This run uses the ASAP7 PDK with modified .lib files. The gates' delay, capacitance and power values were changed, so the results differ from those of the original ASAP7. The other PDK files (.lef, .gds, wire RC) are unchanged.

<file path="src/rtl/display_counter_3bits.sv">
// Button-driven 3-bit up/down counter with synchronizers, debounce and auto-repeat.
// The registered digit feeds the display_3bits 7-segment decoder.
module display_counter_3bits #(
  parameter int DEBOUNCE_CYCLES = 4,
  parameter int REPEAT_DELAY    = 16,
  parameter int REPEAT_PERIOD   = 8
) (
  input  logic       clk,
  input  logic       rst_n,
  input  logic       btn_up,
  input  logic       btn_down,
  input  logic       btn_clear,
  output logic [2:0] digit,
  output logic       step_pulse,
  output logic       wrap_pulse
);

  localparam int DBW  = (DEBOUNCE_CYCLES > 1) ? $clog2(DEBOUNCE_CYCLES) : 1;
  localparam int RMAX = (REPEAT_DELAY > REPEAT_PERIOD) ? REPEAT_DELAY : REPEAT_PERIOD;
  localparam int RW   = (RMAX > 1) ? $clog2(RMAX) : 1;

  localparam logic [DBW-1:0] DB_LAST = DBW'(DEBOUNCE_CYCLES - 1);
  localparam logic [RW-1:0]  RD_LAST = RW'(REPEAT_DELAY - 1);
  localparam logic [RW-1:0]  RP_LAST = RW'(REPEAT_PERIOD - 1);

  typedef enum logic [1:0] {
    IDLE,
    PRESS,
    REPEAT
  } state_t;

  // Button index 0 = up, 1 = down, 2 = clear.
  logic [2:0]     raw;
  logic [2:0]     sync1;
  logic [2:0]     sync2;
  logic [2:0]     deb;
  logic [2:0]     deb_q;
  logic [2:0]     press;
  logic [DBW-1:0] db_cnt [3];

  state_t        state;
  state_t        state_n;
  logic          dir_up;
  logic          dir_n;
  logic [RW-1:0] rpt_cnt;
  logic [RW-1:0] cnt_n;
  logic          do_step;
  logic          step_up;
  logic          held;
  logic [2:0]    digit_n;
  logic          wrap_n;

  assign raw   = {btn_clear, btn_down, btn_up};
  assign press = deb & ~deb_q;

  // A differing sample must persist DEBOUNCE_CYCLES cycles; any agreeing sample restarts the count.
  always_ff @(posedge clk or negedge rst_n) begin
    if (!rst_n) begin
      sync1 <= '0;
      sync2 <= '0;
      deb   <= '0;
      deb_q <= '0;
      for (int i = 0; i < 3; i++) begin
        db_cnt[i] <= '0;
      end
    end else begin
      sync1 <= raw;
      sync2 <= sync1;
      deb_q <= deb;
      for (int i = 0; i < 3; i++) begin
        if (sync2[i] != deb[i]) begin
          if (db_cnt[i] == DB_LAST) begin
            deb[i]    <= sync2[i];
            db_cnt[i] <= '0;
          end else begin
            db_cnt[i] <= db_cnt[i] + 1'b1;
          end
        end else begin
          db_cnt[i] <= '0;
        end
      end
    end
  end

  // The FSM tracks only the button that started the press; clear overrides everything.
  always_comb begin
    state_n = state;
    dir_n   = dir_up;
    cnt_n   = rpt_cnt;
    do_step = 1'b0;
    step_up = dir_up;
    held    = dir_up ? deb[0] : deb[1];
    if (press[2]) begin
      state_n = IDLE;
      cnt_n   = '0;
    end else begin
      case (state)
        IDLE: begin
          if (press[0] && !press[1]) begin
            do_step = 1'b1;
            step_up = 1'b1;
            dir_n   = 1'b1;
            state_n = PRESS;
            cnt_n   = '0;
          end else if (press[1] && !press[0]) begin
            do_step = 1'b1;
            step_up = 1'b0;
            dir_n   = 1'b0;
            state_n = PRESS;
            cnt_n   = '0;
          end
        end
        PRESS: begin
          if (!held) begin
            state_n = IDLE;
            cnt_n   = '0;
          end else if (rpt_cnt == RD_LAST) begin
            do_step = 1'b1;
            state_n = REPEAT;
            cnt_n   = '0;
          end else begin
            cnt_n = rpt_cnt + 1'b1;
          end
        end
        REPEAT: begin
          if (!held) begin
            state_n = IDLE;
            cnt_n   = '0;
          end else if (rpt_cnt == RP_LAST) begin
            do_step = 1'b1;
            cnt_n   = '0;
          end else begin
            cnt_n = rpt_cnt + 1'b1;
          end
        end
        default: begin
          state_n = IDLE;
          cnt_n   = '0;
        end
      endcase
    end

    digit_n = digit;
    wrap_n  = 1'b0;
    if (press[2]) begin
      digit_n = 3'd0;
    end else if (do_step) begin
      digit_n = step_up ? digit + 3'd1 : digit - 3'd1;
      wrap_n  = step_up ? (digit == 3'd7) : (digit == 3'd0);
    end
  end

  always_ff @(posedge clk or negedge rst_n) begin
    if (!rst_n) begin
      state      <= IDLE;
      dir_up     <= 1'b0;
      rpt_cnt    <= '0;
      digit      <= 3'd0;
      step_pulse <= 1'b0;
      wrap_pulse <= 1'b0;
    end else begin
      state      <= state_n;
      dir_up     <= dir_n;
      rpt_cnt    <= cnt_n;
      digit      <= digit_n;
      step_pulse <= do_step;
      wrap_pulse <= wrap_n;
    end
  end

endmodule

</file>
<file path="config.mk">
export PLATFORM = asap7
export DESIGN_NAME = display_counter_3bits
export DESIGN_NICKNAME = d
export VERILOG_FILES = /design/src/rtl/display_counter_3bits.sv
export SDC_FILE = /design/constraint.sdc
export NUM_CORES = 1
export LEC_CHECK = 0
export ABC_AREA = 1
export BC_NLDM_LIB_FILES = /design/modified/asap7sc7p5t_AO_RVT_FF_nldm_211120.lib /design/modified/asap7sc7p5t_INVBUF_RVT_FF_nldm_220122.lib /design/modified/asap7sc7p5t_OA_RVT_FF_nldm_211120.lib /design/modified/asap7sc7p5t_SIMPLE_RVT_FF_nldm_211120.lib /design/modified/asap7sc7p5t_SEQ_RVT_FF_nldm_220123.lib
export BUFFER_PORTS_ARGS = -buffer_cell BUFx2_ASAP7_75t_R
export CORE_UTILIZATION = 50
export CORNER = BC
export CTS_CLUSTER_DIAMETER = 50
export DETAILED_ROUTE_END_ITERATION = 8
export MAX_ROUTING_LAYER = M5
export PLACE_DENSITY_LB_ADDON = 0.1
export SETUP_SLACK_MARGIN = 20.0
export SLEW_MARGIN = 5
export SYNTH_ARGS = -nofsm -noshare
export SYNTH_HDL_FRONTEND = slang
export SYNTH_SLANG_ARGS = --single-unit
</file>
<file path="constraint.sdc">
# times in ps, capacitances in fF
create_clock -name clk -period 320 [get_ports clk]
set_clock_uncertainty 15 [all_clocks]
set_input_delay 64 -clock clk [delete_from_list [all_inputs] [get_ports clk]]
set_output_delay 64 -clock clk [all_outputs]
set_load 0.5 [all_outputs]
</file>
<file path="asap7_excerpts/config.mk">
# From asap7/config.mk (excerpt)
# A value set with ?= is a default, which the design's own settings replace.
export DONT_USE_CELLS          = *x1p*_ASAP7* *xp*_ASAP7*
export DONT_USE_CELLS          += SDF* ICG*
export MIN_ROUTING_LAYER       ?= M2
export MIN_CLK_ROUTING_LAYER   ?= M4
export MAX_ROUTING_LAYER       ?= M7
</file>
<file path="asap7_excerpts/tech.lef">
# From asap7/lef/asap7_tech_1x_201209.lef (excerpt)
LAYER M2
  TYPE ROUTING ;
  DIRECTION HORIZONTAL ;
  WIDTH 0.018 ;
  PITCH 0.045 0.036 ;
END M2
LAYER M3
  TYPE ROUTING ;
  DIRECTION VERTICAL ;
  PITCH 0.036 ;
  WIDTH 0.018 ;
END M3
LAYER M4
  TYPE ROUTING ;
  DIRECTION HORIZONTAL ;
  PITCH 0.048 ;
  WIDTH 0.024 ;
END M4
LAYER M5
  TYPE ROUTING ;
  DIRECTION VERTICAL ;
  PITCH 0.048 ;
  WIDTH 0.024 ;
END M5
LAYER M6
  TYPE ROUTING ;
  DIRECTION HORIZONTAL ;
  PITCH 0.064 ;
  WIDTH 0.032 ;
END M6
LAYER M7
  TYPE ROUTING ;
  DIRECTION VERTICAL ;
  PITCH 0.064 ;
  WIDTH 0.032 ;
  TYPE ROUTING ;
  DIRECTION VERTICAL ;
END M7
# From asap7/lef/asap7sc7p5t_28_R_1x_220121a.lef (excerpt)
SITE asap7sc7p5t
  CLASS CORE ;
  SIZE 0.054 BY 0.270 ;
END asap7sc7p5t
</file>
<file path="asap7_excerpts/setRC.tcl">
# From asap7/setRC.tcl (excerpt)
# kohm/um and fF/um, for estimates until the routed wires are extracted.
set_layer_rc -layer M2 -resistance 4.62311E-02 -capacitance 1.84542E-01
set_layer_rc -layer M3 -resistance 3.63251E-02 -capacitance 1.53955E-01
set_layer_rc -layer M4 -resistance 2.03083E-02 -capacitance 1.89434E-01
set_layer_rc -layer M5 -resistance 1.93005E-02 -capacitance 1.71593E-01
set_layer_rc -layer M6 -resistance 1.18619E-02 -capacitance 1.76146E-01
set_layer_rc -layer M7 -resistance 1.25311E-02 -capacitance 1.47030E-01
set_wire_rc -signal -resistance 3.23151E-02 -capacitance 1.73323E-01
set_wire_rc -clock -resistance 5.13971E-02 -capacitance 1.44549E-01
</file>
<file path="asap7_excerpts/modified/cells.lib">
/* modified .lib (not the original values) */
/* Excerpt of the modified library that the flow read. It holds, for a selection of cell families,
   the type with the most instances after synthesis (run 1). It also covers part of the worst setup
   path after layout (run 1). Delay tables are given for some arcs of that path, cut to the rows and
   columns near its slews and loads. The other tables are samples, cut to their first index points.
   All files have the units and conditions of the first. Other cells, attributes and tables are
   omitted. */
/* /design/modified/asap7sc7p5t_AO_RVT_FF_nldm_211120.lib (modified) */
library (asap7sc7p5t_AO_RVT_FF_nldm_211120) {
  delay_model : table_lookup;
  capacitive_load_unit (1,ff);
  leakage_power_unit : "1pW";
  time_unit : "1ps";
  voltage_unit : "1V";
  nom_voltage : 0.77;
  lu_table_template (delay_template_7x7_x1) {
    variable_1 : input_net_transition;
    variable_2 : total_output_net_capacitance;
  }
  cell (AO21x1_ASAP7_75t_R) {
    area : 0.08748;
    leakage_power () {
      value : 177.153;
    }
    pin (Y) {
      direction : output;
      function : "(A1 * A2) + (B)";
    }
    pin (A1) {
      direction : input;
      capacitance : 0.719209;
    }
    pin (A2) {
      direction : input;
      capacitance : 0.735641;
    }
    pin (B) {
      direction : input;
      capacitance : 0.735977;
    }
  }
  cell (AOI21x1_ASAP7_75t_R) {
    area : 0.11664;
    pin (Y) {
      direction : output;
      function : "(!A1 * !B) + (!A2 * !B)";
      timing () {
        related_pin : "A1";
        timing_sense : negative_unate;
        timing_type : combinational;
        cell_fall (delay_template_7x7_x1) {
          index_1 ("20, 40");
          index_2 ("0.36, 0.72, 1.44");
          values ( \
            "10.3843, 11.8023, 14.363", \
            "12.8934, 14.7567, 18.1244" \
          );
        }
      }
    }
    pin (A1) {
      direction : input;
      capacitance : 1.43816;
    }
    pin (A2) {
      direction : input;
      capacitance : 1.26413;
    }
    pin (B) {
      direction : input;
      capacitance : 1.44028;
    }
  }
}
/* /design/modified/asap7sc7p5t_INVBUF_RVT_FF_nldm_220122.lib (modified) */
library (asap7sc7p5t_INVBUF_RVT_FF_nldm_211120) {
  lu_table_template (delay_template_7x7_x1) {
    variable_1 : input_net_transition;
    variable_2 : total_output_net_capacitance;
  }
  power_lut_template (power_template_7x7_x1) {
    variable_1 : input_transition_time;
    variable_2 : total_output_net_capacitance;
  }
  cell (INVx1_ASAP7_75t_R) {
    area : 0.04374;
    leakage_power () {
      value : 66.2109;
    }
    pin (Y) {
      direction : output;
      function : "!A";
      timing () {
        related_pin : "A";
        timing_sense : negative_unate;
        timing_type : combinational;
        cell_rise (delay_template_7x7_x1) {
          index_1 ("5, 10, 20");
          index_2 ("0.72, 1.44, 2.88");
          values ( \
            "8.28838, 11.4399, 17.6111", \
            "10.647, 14.1236, 20.267", \
            "13.985, 18.6029, 25.8796" \
          );
        }
      }
      internal_power () {
        related_pin : "A";
        rise_power (power_template_7x7_x1) {
          index_1 ("5, 10");
          index_2 ("0.72, 1.44, 2.88");
          values ( \
            "0.129575, 0.13345, 0.13663", \
            "0.124758, 0.12709, 0.129451" \
          );
        }
      }
    }
    pin (A) {
      direction : input;
      capacitance : 0.690553;
    }
  }
}
/* /design/modified/asap7sc7p5t_OA_RVT_FF_nldm_211120.lib (modified) */
library (asap7sc7p5t_OA_RVT_FF_nldm_211120) {
  lu_table_template (delay_template_7x7_x1) {
    variable_1 : input_net_transition;
    variable_2 : total_output_net_capacitance;
  }
  cell (OAI21x1_ASAP7_75t_R) {
    area : 0.11664;
    leakage_power () {
      value : 188.644;
    }
    pin (Y) {
      direction : output;
      function : "(!A1 * !A2) + (!B)";
      timing () {
        related_pin : "A1";
        timing_sense : negative_unate;
        timing_type : combinational;
        cell_rise (delay_template_7x7_x1) {
          index_1 ("5, 10, 20");
          index_2 ("0.72, 1.44");
          values ( \
            "11.7411, 14.6917", \
            "14.0595, 16.9637", \
            "17.9285, 21.5207" \
          );
        }
      }
    }
    pin (A1) {
      direction : input;
      capacitance : 1.4127;
    }
    pin (A2) {
      direction : input;
      capacitance : 1.22997;
    }
    pin (B) {
      direction : input;
      capacitance : 1.57193;
    }
  }
}
/* /design/modified/asap7sc7p5t_SIMPLE_RVT_FF_nldm_211120.lib (modified) */
library (asap7sc7p5t_SIMPLE_RVT_FF_nldm_250407) {
  lu_table_template (delay_template_7x7) {
    variable_1 : input_net_transition;
    variable_2 : total_output_net_capacitance;
  }
  power_lut_template (power_template_7x7) {
    variable_1 : input_transition_time;
    variable_2 : total_output_net_capacitance;
  }
  cell (AND2x2_ASAP7_75t_R) {
    area : 0.08748;
    cell_leakage_power : 98.7007;
    leakage_power () {
      value : 98.7007;
    }
    pin (Y) {
      direction : output;
      function : "(A * B)";
      timing () {
        related_pin : "A";
        timing_sense : positive_unate;
        timing_type : combinational;
        cell_rise (delay_template_7x7) {
          index_1 ("10, 20, 40, 80");
          index_2 ("1.44, 2.88, 5.76");
          values ( \
            "18.4532, 21.4124, 26.5152", \
            "20.5138, 23.4887, 28.6066", \
            "23.4775, 26.5112, 31.7199", \
            "27.4762, 30.608, 35.8923" \
          );
        }
      }
    }
    pin (A) {
      direction : input;
      capacitance : 0.797393;
    }
    pin (B) {
      direction : input;
      capacitance : 0.813586;
    }
  }
  cell (NAND2x1_ASAP7_75t_R) {
    area : 0.08748;
    cell_leakage_power : 113.916;
    leakage_power () {
      value : 113.916;
    }
    pin (Y) {
      direction : output;
      function : "(!A) + (!B)";
      timing () {
        related_pin : "B";
        timing_sense : negative_unate;
        timing_type : combinational;
        cell_rise (delay_template_7x7) {
          index_1 ("10, 20, 40, 80");
          index_2 ("2.88, 5.76, 11.52");
          values ( \
            "21.9465, 34.1746, 58.2315", \
            "27.2784, 39.5291, 63.6732", \
            "36.0223, 50.3807, 74.6596", \
            "48.481, 67.4875, 96.4887" \
          );
        }
      }
    }
    pin (A) {
      direction : input;
      capacitance : 1.31636;
    }
    pin (B) {
      direction : input;
      capacitance : 1.31827;
    }
  }
  cell (NAND2x2_ASAP7_75t_R) {
    area : 0.1458;
    pin (Y) {
      direction : output;
      function : "(!A) + (!B)";
      timing () {
        related_pin : "B";
        timing_sense : negative_unate;
        timing_type : combinational;
        cell_rise (delay_template_7x7) {
          index_1 ("40, 80");
          index_2 ("1.44, 2.88, 5.76");
          values ( \
            "21.2837, 27.0227, 36.2583", \
            "29.0823, 36.6533, 48.7797" \
          );
        }
      }
    }
    pin (A) {
      direction : input;
      capacitance : 2.56089;
    }
    pin (B) {
      direction : input;
      capacitance : 2.71055;
    }
  }
  cell (NOR2x1_ASAP7_75t_R) {
    area : 0.08748;
    cell_leakage_power : 87.1585;
    leakage_power () {
      value : 87.1585;
    }
    pin (Y) {
      direction : output;
      function : "(!A * !B)";
      internal_power () {
        related_pin : "B";
        rise_power (power_template_7x7) {
          index_1 ("5, 10, 20");
          index_2 ("0.72, 1.44, 2.88");
          values ( \
            "0.49536, 0.506808, 0.516015", \
            "0.482633, 0.492126, 0.504637", \
            "0.480383, 0.4852, 0.493179" \
          );
        }
      }
    }
    pin (A) {
      direction : input;
      capacitance : 1.44896;
    }
    pin (B) {
      direction : input;
      capacitance : 1.46857;
    }
  }
  cell (NOR2x2_ASAP7_75t_R) {
    area : 0.1458;
    pin (Y) {
      direction : output;
      function : "(!A * !B)";
      timing () {
        related_pin : "A";
        timing_sense : negative_unate;
        timing_type : combinational;
        cell_fall (delay_template_7x7) {
          index_1 ("20, 40, 80");
          index_2 ("5.76, 11.52");
          values ( \
            "20.4344, 28.7321", \
            "26.4109, 36.2886", \
            "34.4314, 47.3849" \
          );
        }
      }
    }
    pin (A) {
      direction : input;
      capacitance : 2.80405;
    }
    pin (B) {
      direction : input;
      capacitance : 2.96135;
    }
  }
  cell (TIEHIx1_ASAP7_75t_R) {
    area : 0.04374;
    cell_leakage_power : 1.56537;
    leakage_power () {
      value : 1.56537;
    }
    pin (H) {
      direction : output;
      function : "1";
    }
  }
  cell (XOR2x2_ASAP7_75t_R) {
    area : 0.16038;
    cell_leakage_power : 176.646;
    leakage_power () {
      value : 176.646;
    }
    pin (Y) {
      direction : output;
      function : "(A * !B) + (!A * B)";
      timing () {
        related_pin : "A";
        timing_sense : non_unate;
        timing_type : combinational;
        cell_rise (delay_template_7x7) {
          index_1 ("5, 10, 20");
          index_2 ("1.44, 2.88");
          values ( \
            "28.6345, 31.8392", \
            "30.4534, 33.6632", \
            "33.6167, 36.8292" \
          );
        }
      }
    }
    pin (A) {
      direction : input;
      capacitance : 1.03566;
    }
    pin (B) {
      direction : input;
      capacitance : 1.12501;
    }
  }
}
/* /design/modified/asap7sc7p5t_SEQ_RVT_FF_nldm_220123.lib (modified) */
library (asap7sc7p5t_SEQ_RVT_FF_nldm_220123) {
  lu_table_template (delay_template_7x7) {
    variable_1 : input_net_transition;
    variable_2 : total_output_net_capacitance;
  }
  power_lut_template (passive_power_template_7x1) {
    variable_1 : input_transition_time;
  }
  cell (DFFASRHQNx1_ASAP7_75t_R) {
    area : 0.37908;
    leakage_power () {
      value : 371.808;
    }
    pin (QN) {
      direction : output;
      function : "IQN";
      timing () {
        related_pin : "CLK";
        timing_sense : non_unate;
        timing_type : rising_edge;
        cell_fall (delay_template_7x7) {
          index_1 ("20, 40");
          index_2 ("2.88, 5.76, 11.52, 23.04");
          values ( \
            "66.9398, 79.5563, 99.9039, 136.195", \
            "72.3601, 84.9868, 105.347, 141.683" \
          );
        }
      }
    }
    pin (CLK) {
      direction : input;
      capacitance : 0.49812;
      internal_power () {
        when : "(!D * !RESETN * !SETN * !QN)";
        rise_power (passive_power_template_7x1) {
          index_1 ("5, 10");
          values ( \
            "0.27429, 0.270321" \
          );
        }
      }
    }
    pin (D) {
      direction : input;
      capacitance : 0.617195;
    }
    pin (RESETN) {
      direction : input;
      capacitance : 0.79488;
    }
    pin (SETN) {
      direction : input;
      capacitance : 1.15282;
    }
    ff (IQN,IQNN) {
      clear : "!SETN";
      clocked_on : "CLK";
      next_state : "!D";
      preset : "!RESETN";
    }
  }
}
</file>
The following results are with the modified .lib, not the original.
**Cells and area after synthesis (run 1), for the excerpt's cell types**

Cells by type:

| cell type | count | area (um2) |
|---|---|---|
| DFFASRHQNx1 | 30 | 11.372 |
| INVx1 | 24 | 1.050 |
| NOR2x1 | 14 | 1.225 |
| AND2x2 | 10 | 0.875 |
| AO21x1 | 10 | 0.875 |
| AOI21x1 | 8 | 0.933 |
| NOR2x2 | 7 | 1.021 |
| NAND2x1 | 7 | 0.612 |
| XOR2x2 | 5 | 0.802 |
| NAND2x2 | 3 | 0.437 |
| OAI21x1 | 3 | 0.350 |
| TIEHIx1 | 1 | 0.044 |
| other types (10) | 22 | 2.114 |
| total | 144 | 21.710 |

**Worst setup path after layout (run 1), arc by arc**

Extracted parasitics: loads include the wires, and delays are computed at the effective capacitance, not at the whole load.

- Path type: register to register
- Launch clock arrival: 62.7 ps

Arcs:

| cell type | pins | edge in and out | input wire delay (ps) | slew at the input (ps) | output load (fF) | arc delay (ps) | output arrival (ps) |
|---|---|---|---|---|---|---|---|
| DFFASRHQNx1 | CLK -> QN | rise -> fall | 0.0 | 35.0 | 6.40 | 85.5 | 148.2 |
| NAND2x2 | B -> Y | fall -> rise | 0.8 | 59.0 | 2.75 | 30.9 | 179.9 |
| NOR2x2 | A -> Y | rise -> fall | 0.1 | 35.7 | 7.33 | 27.5 | 207.6 |
| AOI21x1 | A1 -> Y | fall -> rise | 0.5 | 34.5 | 4.35 | 27.9 | 236.0 |
| NOR2x2 | B -> Y | rise -> fall | 0.4 | 46.2 | 4.24 | 21.7 | 258.0 |
| NAND2x1 | B -> Y | fall -> rise | 0.2 | 26.6 | 2.91 | 30.2 | 288.5 |
| AOI21x1 | A1 -> Y | rise -> fall | 0.2 | 37.7 | 1.39 | 17.4 | 306.0 |
| AOI21x1 | A2 -> Y | fall -> rise | 0.1 | 25.8 | 0.96 | 14.9 | 321.0 |
| AND2x2 | A -> Y | rise -> rise | 0.1 | 21.8 | 0.70 | 19.2 | 340.3 |

- Arrival: 340.4 ps
- Required time: 355.8 ps
- Path slack: 15.4 ps

The following results are with the modified .lib, not the original.
==> results of run 1 <==
## placed cells by master (no fill, tap or decap), drive strengths merged
| master | n |
|---|---|
| AND3 | 7 |
| AO32 | 2 |
| INV | 34 |
| AOI21 | 8 |
| AND2 | 10 |
| NAND2 | 10 |
| TIEHI | 30 |
| NOR2 | 21 |
| OAI21 | 3 |
| NOR3 | 1 |
| OA21 | 2 |
| DFFASRHQN | 30 |
| BUF | 30 |
| XOR2 | 5 |
| AO21 | 11 |
## worst min-delay path by stage
| stage | startpoint | end | cells past startpoint |
|---|---|---|---|
| 2_1_floorplan | rst_n | db_cnt[0] | 0 |
| 3_3_place_gp | sync1[2] | sync2[2] | 1 |
| 3_5_place_dp | sync1[0] | sync2[0] | 1 |
| 4_1_cts | btn_up | sync1[0] | 2 |
| 5_1_grt | rst_n | digit[1] | 1 |
| 6_report | rst_n | digit[1] | 1 |
## power by group through the flow
stage	Sequential, W	Combinational [W]	Clock (W)
final	0.000211	0.000388	0.0000967
after global routing	0.000214	0.000405	0.000104
after CTS	0.000211	0.000378	0.0000990
after detailed placement	0.000217	0.000366	0
after global placement	0.000215	0.000360	0
after floorplan	0.000213	0.000320	0
## cell usage after synthesis, drive strengths merged
| cell type | instances |
|---|---|
| XOR2 | 5 |
| DFFASRHQN | 30 |
| AOI21 | 8 |
| AND3 | 7 |
| OAI21 | 3 |
| NOR2 | 21 |
| AO32 | 2 |
| NOR3 | 1 |
| AO21 | 11 |
| AND2 | 10 |
| TIEHI | 1 |
| INV | 33 |
| OA21 | 2 |
| NAND2 | 10 |
## registers in the layout, indices dropped and copies added, names as in the netlist
signal	cells
step_pulse	1
sync1	3
state	2
rpt_cnt	4
deb	3
db_cnt	6
digit	3
dir_up	1
sync2	3
wrap_pulse	1
deb_q	3
## cell type report
type	count	area share
repair buffers	23	0.0668
clock inverters	1	0.00326
clock buffers	7	0.0223
well taps	48	0.0521
multi-input cells	80	0.319
flip-flops and latches	30	0.423
tie cells	30	0.0489
inverters	33	0.0646
## repair_timing
| item | 4_1_cts | 5_1_grt |
|---|---|---|
| hold buffers | 5 | 1 |
| endpoints found under the hold margin | 3 | 1 |
| pin swaps | 1 | 3 |
| endpoints found under the setup margin | 3 | 7 |
| setup buffers | 2 | 4 |
## layer usage
metal | vias to the layer above | GRT usage | wire (um)
M1 | 523 | - | -
M2 | 720 | 0.110 | 107
M5 | 0 | 0.0161 | 4
M6 | 0 | - | 0
M4 | 8 | 0.0203 | 15
M3 | 45 | 0.116 | 158
M7 | - | - | 0
## through the flow
step	area, um2	std cells	power (W)	setup WS, ps
2_1_floorplan	23.0	173	0.000534	24.6
3_3_place_gp	25.2	232	0.000576	18.4
3_5_place_dp	25.2	232	0.000583	12.5
4_1_cts	26.4	247	0.000688	12.2
5_1_grt	26.9	252	0.000723	4.94
6_report	26.9	252	0.000696	15.4
## kinds of logic (layout without fill, tap and decap cells)
| logic type | Yosys count | count (layout) |
|---|---|---|
| compound gates | 26 | 26 |
| xor+xnor | 5 | 5 |
| buf+inv | 33 | 64 |
| flops | 30 | 30 |
| other cells | 1 | 30 |
| simple gates | 49 | 49 |
==> summary.txt, run 1 <==
CP delay by family, top: simple AND/OR/NAND/NOR gates
Clk root buf: BUFx2
Final setup violation count: 0
Slew at the pin closest to its max-slew limit: 146 ps
Final nets: 208
Crit Path Max Fanout: 5
Max-cap violations: 0
RSZ-0062 raised after global routing: yes
Adder-cell share of the synthesized area: 0
Hold Slack: 3.47 ps
Relative slew slack: 0.543
Final core occ: 0.634
Unique masters post-synth: 22
Clock Power Share: 0.139
Period utilization: 0.952
Area contributors post-synth: DFFASRHQNx1, NOR2x1, INVx1, NOR2x2, AOI21x1
Critical Path Sink Type: flip-flop
Share of the synthesized area in the top cell type: 0.524
Die height: 8.59 um
FMAX: 3280 MHz
FF-to-FF setup slack: 15 ps
Grt ovf: 0
Standard-cell rows: 24
Area share of and/or/nand/nor cells after synthesis: 0.233
Comb pwr share: 0.558
Filler cells: 229
Largest family of logic cells by synthesized area: simple AND/OR/NAND/NOR gates
Critical Path RT: 356 ps
Buf+Inv Stages, Crit Path: 0
Final number of max-transition violations: 0
Crit Path Category: flip-flop to flip-flop
H-tree lvl count: 2
Share of cells above drive strength 1: 0.338
Seq pwr share: 0.303
Final Hold Vio Count: 0
Status: completed
Routability cong.: 0.553
Crit-path cells: NAND2x2 -> NOR2x2 -> AOI21x1 -> NOR2x2 -> NAND2x1 -> AOI21x1 -> AOI21x1 -> AND2x2
Pwr/cell area: 25900 nW/um2
Clock sinks: 30
Worst hold path type: input port to async pin
CTS clk-pin slew, worst paths: 35 ps
Crit-path most repeated cell: AOI21x1
Psw: 0.000321 W
CP Capture Point: digit[2]
Via count: 1296
First-pass GRT wire length: 525 um
Post-DP HPWL: 227 um
Seq/Total Area, Yosys: 0.524
Setup_tns: 0 ps
Top-Level Pins: 10
Seq. cell area: 11.4 um2
Total wire length: 287 um
Syn. warnings: 1
DRC errors left: 0
Syn-to-layout area delta: 23.7%
Core Region: 42.3 um2
Total GRT Usage: 0.0707
Switching portion of total power: 0.461
Die area: 73.8 um2
Vias in the first global route: 1279
Cell depth of the worst setup path: 8
DR WL/cell: 1.14 um
CP Launch Type: flip-flop
Num CTS Buffers: 5
Drt first pass iters: 2
Yosys reg bits: 30
Worst VDD drop: 4.13 mV
CP Data Arrival Time: 340 ps
Vias per std cell: 5.14
Drt initial violations: 34
Final min period: 305 ps
Synth area leader: DFFASRHQNx1
Syn_area_per_cell: 0.151 um2
Compound-Gate Fraction of Synth Area: 0.124
Syn Inst Count: 144
CTS tree: done
Critical Path Slowest Stage Cell: DFFASRHQNx1
R2R cell count: 8
Int Power: 0.000375 W
Number of diodes: 0
Post-route ant nets: 0
XOR/XNOR share of the synthesized area: 0.0369
Clock tree buffer depth: 2
Post_cts resized: 0
Multi-input logic area: 8.56 um2
Reg2reg start: state[1]
Clock latency on the worst-skew pair: 63 ps
Port Buffer Count: 9
Mapped cell area: 21.7 um2
Reg2Reg Capture Point: digit[2]
Die width: 8.59 um
CP startpoint: state[1]
Max stage delay on crit path: 86 ps
Initial Utilization: 0.513
Largest net degree at the start of global routing: 31
Static Leak: 20.3 nW
(Power assumes the default switching activity.)
==> inputs of run 2 (changes only) <==
--- a/config.mk
+++ b/config.mk
@@ -5,7 +5,7 @@
 export SDC_FILE = /design/constraint.sdc
 export NUM_CORES = 1
 export LEC_CHECK = 0
-export ABC_AREA = 1
+export ABC_AREA = 0
 export BC_NLDM_LIB_FILES = /design/modified/asap7sc7p5t_AO_RVT_FF_nldm_211120.lib /design/modified/asap7sc7p5t_INVBUF_RVT_FF_nldm_220122.lib /design/modified/asap7sc7p5t_OA_RVT_FF_nldm_211120.lib /design/modified/asap7sc7p5t_SIMPLE_RVT_FF_nldm_211120.lib /design/modified/asap7sc7p5t_SEQ_RVT_FF_nldm_220123.lib
 export BUFFER_PORTS_ARGS = -buffer_cell BUFx2_ASAP7_75t_R
 export CORE_UTILIZATION = 50
The following results are with the modified .lib, not the original.
==> run 2 against run 1 <==
Against the previous run:
- the flow now finishes with violations (setup timing)
- power rose by 8.1%
- via count up 11%
- maximum frequency shrank 6.5%
- clock-buffer cell count down 1
- setup slack got worse by 21 ps
- synthesized area is 0.27% lower
- register-to-register slack got worse by 21 ps
- cell count grew 2.4%
- sequential power shrank 2%
- hold slack worse by 1.7 ps
- critical path type unchanged
- critical endpoint unchanged
==> summary.txt, run 2 <==
Largest register by flop count: db_cnt
Worst hold path type: input port to async pin
Die area: 73.6 um2
Clock latency on the worst-skew pair: 65 ps
Syn Inst Count: 138
Die height: 8.58 um
Violated checks: setup timing
Initial Utilization: 0.511
Status: complete, but fails checks
First-pass GRT wire length: 560 um
Largest regs: db_cnt x6, rpt_cnt x4
Unique masters post-synth: 28
Share of cells above drive strength 1: 0.376
Commonest cells after routing, fill and taps aside: DFFASRHQNx1, TIEHIx1, BUFx2
Mapped cell area: 21.7 um2
Port Buffer Count: 9
M3 routed WL: 181 um
Setup WS post-layout: -5.86 ps
Num CTS Buffers: 5
Syn-to-layout area delta: 29.0%
Ys flop type: DFFASRHQNx1
Period utilization: 1.02
Hold Slack: 1.73 ps
Share of the synthesized area in the top cell type: 0.525
DRC errors left: 0
Static Leak: 21.3 nW
Largest net degree at the start of global routing: 31
Final nets: 214
CTS tree: done
Clock tree buffer depth: 2
Syn. warnings: 1
Pwr/cell area: 26900 nW/um2
Final Hold Vio Count: 0
Post-DP HPWL: 247 um
Standard-cell rows: 24
Max-cap violations: 0
Crit Path Max Fanout: 5
CTS clk-pin slew, worst paths: 37 ps
FMAX: 3070 MHz
Routability cong.: 0.560
Via count: 1442
Syn_area_per_cell: 0.157 um2
Post-route ant nets: 0
Top-Level Pins: 10
RSZ-0062 raised after global routing: yes
M4 routed WL: 19 um
Asr flop ratio synth: 1.00
CP Data Arrival Time: 358 ps
Crit Path Category: flip-flop to flip-flop
Final core occ: 0.659
Clk root buf: BUFx2
Critical Path Sink Type: flip-flop
Drt initial violations: 27
Slew at the pin closest to its max-slew limit: 154 ps
Final min period: 326 ps
Wire length on M2: 120 um
Final number of max-transition violations: 0
Critical Path RT: 352 ps
Grt ovf: 0
Total Power: 0.000752 W
H-tree lvl count: 2
Post-place setup slack: 0.299 ps
Worst VDD drop: 5.46 mV
Count leader, synth: DFFASRHQNx1
Vias in the first global route: 1375
Drt first pass iters: 2
Final setup violation count: 1
Number of diodes: 0
Synth area leader: DFFASRHQNx1
Filler cells: 217
Seq/Total Area, Yosys: 0.525
Total wire length: 327 um
Number of flip-flops under the largest register name: 6
Yosys reg bits: 30
Vias per std cell: 5.59
Clock sinks: 30
DR WL/cell: 1.27 um
Total GRT Usage: 0.0762
Die width: 8.58 um
Area contributors post-synth: DFFASRHQNx1, XOR2x2, AOI21x1, NAND2x1, AND2x2
CP Launch Type: flip-flop
Post-synth top cells: DFFASRHQNx1, INVx1, NAND2x1
Core Region: 42.3 um2
Relative slew slack: 0.520
[run 2: changes by cell type after synthesis, moves of 4 or more]
cell / change
INVx1: -11
NOR2x1: -5
OA21x2: +4
OR3x1: +6
NOR2x2: -7
[run 2: final timing paths]
kind | startpoint | end | slack, ps | cells past startpoint
max in group asynchronous | rst_n | state[0] | 250 | 1
worst max register to register | deb[1] | digit[2] | -6 | 7
worst min register to register | sync1[0] | sync2[0] | 29 | 1
worst min-delay path | rst_n | rpt_cnt[0] | 2 | 1
min in group clk | btn_up | sync1[0] | 20 | 3
worst max-delay path | deb[1] | digit[2] | -6 | 7
[run 2: power breakdown]
group	total [W]	switching, W	internal, W
combinational	0.000451	0.000215	0.000236
sequential	0.000207	0.0000544	0.000153
clock	0.0000936	0.0000564	0.0000372
[run 2: critical path, stage by stage, from the launching register on]
cell	delay (ps)
DFFASRHQNx1	81
AND2x2	29
AO221x2	33
AO21x2	26
OA22x2	45
INVx5	15
AND5x1	36
OR5x1	28
[run 2: per-stage QoR]
step | instances | setup TNS, ps | instance area, um2
2_1_floorplan | 167 | -22.7 | 22.9
3_3_place_gp | 240 | 0 | 26.4
3_5_place_dp | 240 | 0 | 26.4
4_1_cts | 256 | -8.55 | 27.7
5_1_grt | 258 | -17.9 | 27.9
6_report | 258 | -5.86 | 27.9
[run 2: cell families (layout without fill, tap and decap cells)]
family	after synthesis	in the layout	share of synthesized area
buf+inv	20	63	0.0512
flops	30	30	0.525
compound gates	32	32	0.166
simple gates	48	48	0.203
other cells	1	30	0.00202
xor+xnor	7	7	0.0519
[run 2: routing by layer]
metal,share of wire,vias up,track usage
M1,-,575,-
M2,0.37,812,0.114
M3,0.55,43,0.128
M4,0.058,12,0.0219
M5,0.018,0,0.0190
M6,0,0,-
M7,0,-,-
[run 2: layout make-up]
type / count / area [um2] / area share
clock buffer: 6 / 0.481 / 0.0172
clock inverter: 2 / 0.190 / 0.00679
tie: 30 / 1.31 / 0.0470
inverter: 20 / 1.12 / 0.0402
multi-input combinational: 87 / 9.14 / 0.327
timing repair buffer: 35 / 2.90 / 0.104
tap: 48 / 1.40 / 0.0501
sequential: 30 / 11.4 / 0.407
[run 2: timing repair]
| action | 4_1_cts | 5_1_grt |
|---|---|---|
| endpoints found under the setup margin | 4 | 5 |
| gates resized for setup | 1 | 0 |
| cloned | 0 | 0 |
| hold buffers | 6 | 0 |
| pin swaps | 4 | 4 |
| setup buffers | 2 | 2 |
| endpoints found under the hold margin | 3 | 0 |
==> inputs of run 3 (changes only) <==
--- a/config.mk
+++ b/config.mk
@@ -12,6 +12,7 @@
 export CORNER = BC
 export CTS_CLUSTER_DIAMETER = 50
 export DETAILED_ROUTE_END_ITERATION = 8
+export GPL_TIMING_DRIVEN = 0
 export MAX_ROUTING_LAYER = M5
 export PLACE_DENSITY_LB_ADDON = 0.1
 export SETUP_SLACK_MARGIN = 20.0
The following results are with the modified .lib, not the original.
==> run 3 against run 2 <==
Against the previous run:
- clock power grew 3.4%
- design area grew 0.84%
- setup slack lost 1.5 ps
- non-clock buffer count is the same
- first-iteration DRC count shrank 48%
- the run still ends with setup timing unresolved
- largest power group unchanged
- highest routed layer unchanged
- global-route usage grew 0.14 points
- critical endpoint unchanged
- via count shrank 0.21%
==> summary.txt, run 3 (synthesis gave the netlist of run 2 again) <==
Worst VDD drop: 4.57 mV
Clock latency on the worst-skew pair: 63 ps
Total wire length: 329 um
Seq. cell area: 11.4 um2
Number of diodes: 0
First-pass GRT wire length: 571 um
Total Power: 0.000779 W
Final nets: 214
Clk root buf: BUFx2
M4 routed WL: 23 um
Initial Utilization: 0.511
DP Cell Count: 224
Post-DP HPWL: 230 um
Multi-input logic area: 9.32 um2
Largest register by flop count: db_cnt
Relative slew slack: 0.546
Critical Path Sink Type: flip-flop
Final Hold Vio Count: 0
Total GRT Usage: 0.0775
M2 Use GR: 0.120
GR Layer Usage M3: 0.126
FMAX: 3050 MHz
Critical Path RT: 363 ps
Standard-cell rows: 24
RSZ-0062 raised after global routing: yes
Largest net degree at the start of global routing: 31
Slew at the pin closest to its max-slew limit: 145 ps
Vias per std cell: 5.58
Clock sinks: 30
Status: complete, but fails checks
Commonest cells after routing, fill and taps aside: DFFASRHQNx1, TIEHIx1, BUFx2
CTS tree: done
Die area: 73.6 um2
Share of cells above drive strength 1: 0.405
H-tree lvl count: 2
Violated checks: setup timing
Routability cong.: 0.505
Most utilized layer in the global route result: M3
Num CTS Buffers: 5
Filler cells: 223
Drt initial violations: 14
Largest regs: db_cnt x6, rpt_cnt x4
CP Data Arrival Time: 370 ps
CP Launch Type: flip-flop
Die height: 8.58 um
Via count: 1439
Static Leak: 21.6 nW
Post-place setup slack: -29.5 ps
Max-cap violations: 0
Number of flip-flops under the largest register name: 6
Grt ovf: 0
CTS clk-pin slew, worst paths: 33 ps
Port Buffer Count: 9
Final non-filler cell total: 258
Final number of max-transition violations: 0
Clock tree buffer depth: 2
Wire length on M2: 117 um
Pwr/cell area: 27700 nW/um2
Post-route ant nets: 0
DR WL/cell: 1.28 um
Final setup violation count: 1
Die width: 8.58 um
Setup WS post-layout: -7.37 ps
DRC errors left: 0
Vias in the first global route: 1305
Syn-to-layout area delta: 30.0%
M3 routed WL: 181 um
Worst hold path type: input port to async pin
Drt first pass iters: 3
Crit Path Category: flip-flop to flip-flop
Crit Path Max Fanout: 5
GR M4 Demand/Resource: 0.0247
Final min period: 327 ps
Core Region: 42.3 um2
Period utilization: 1.02
Top-Level Pins: 10
run 3: cell count changes in the layout (fill, tap and decap cells not counted), sizes merged:
cell / delta
BUF: +1
INV: -1
run 3: what timing repair did:
action | CTS | global route
resized for setup | 7 | 2
setup endpoints to repair | 7 | 6
hold buffers | 6 | 0
endpoints found under the hold margin | 3 | 0
setup buffers | 19 | 1
pin swaps | 13 | 2
run 3: final cells by class:
type                    count  share of cell area
flip-flops and latches     30               0.404
multi-input cells          87               0.331
clock buffers               7              0.0212
clock inverters             1             0.00311
tie cells                  30              0.0466
inverters                  20              0.0404
well taps                  48              0.0497
repair buffers             35               0.104
run 3: critical path, cell delays in order, from the launching register on:
cell         delay [ps]
DFFASRHQNx1          68
BUFx6f               30
INVx5                 8
OA211x2              44
NOR2x1               16
OA22x2               49
INVx5                14
AND5x1               26
OR5x1                49
run 3: worst paths after layout:
check,from,endpoint,slack [ps],cells past startpoint
worst max register to register,deb[1],digit[2],-7,8
max in group asynchronous,rst_n,db_cnt[1],252,1
worst max-delay path,deb[1],digit[2],-7,8
min in group clk,btn_up,sync1[0],22,3
worst min register to register,sync1[2],sync2[2],29,1
worst min-delay path,rst_n,rpt_cnt[2],5,1
run 3: stage by stage:
step           area (um2)  utilization  hold WS (ps)  TNS [ps]
2_1_floorplan        22.9            -          26.9     -22.7
3_3_place_gp         25.0        0.590          29.0     -46.4
3_5_place_dp         25.0        0.590          30.2     -48.6
4_1_cts              28.0        0.662          5.51     -6.39
5_1_grt              28.2        0.665          5.42     -25.0
6_report             28.2        0.665          4.54     -7.37
run 3: power breakdown:
group | leakage (nW) | switching [W] | internal [W]
clock network | 0.555 | 0.0000517 | 0.0000451
registers | 6.61 | 0.0000537 | 0.000153
logic | 14.4 | 0.000224 | 0.000252
total | 21.6 | 0.000329 | 0.000450
run 3: per-layer routing:
layer	up-vias	share of wire
M1	575	-
M2	804	0.36
M3	52	0.55
M4	8	0.070
M5	0	0.021
M6	0	0
M7	-	0
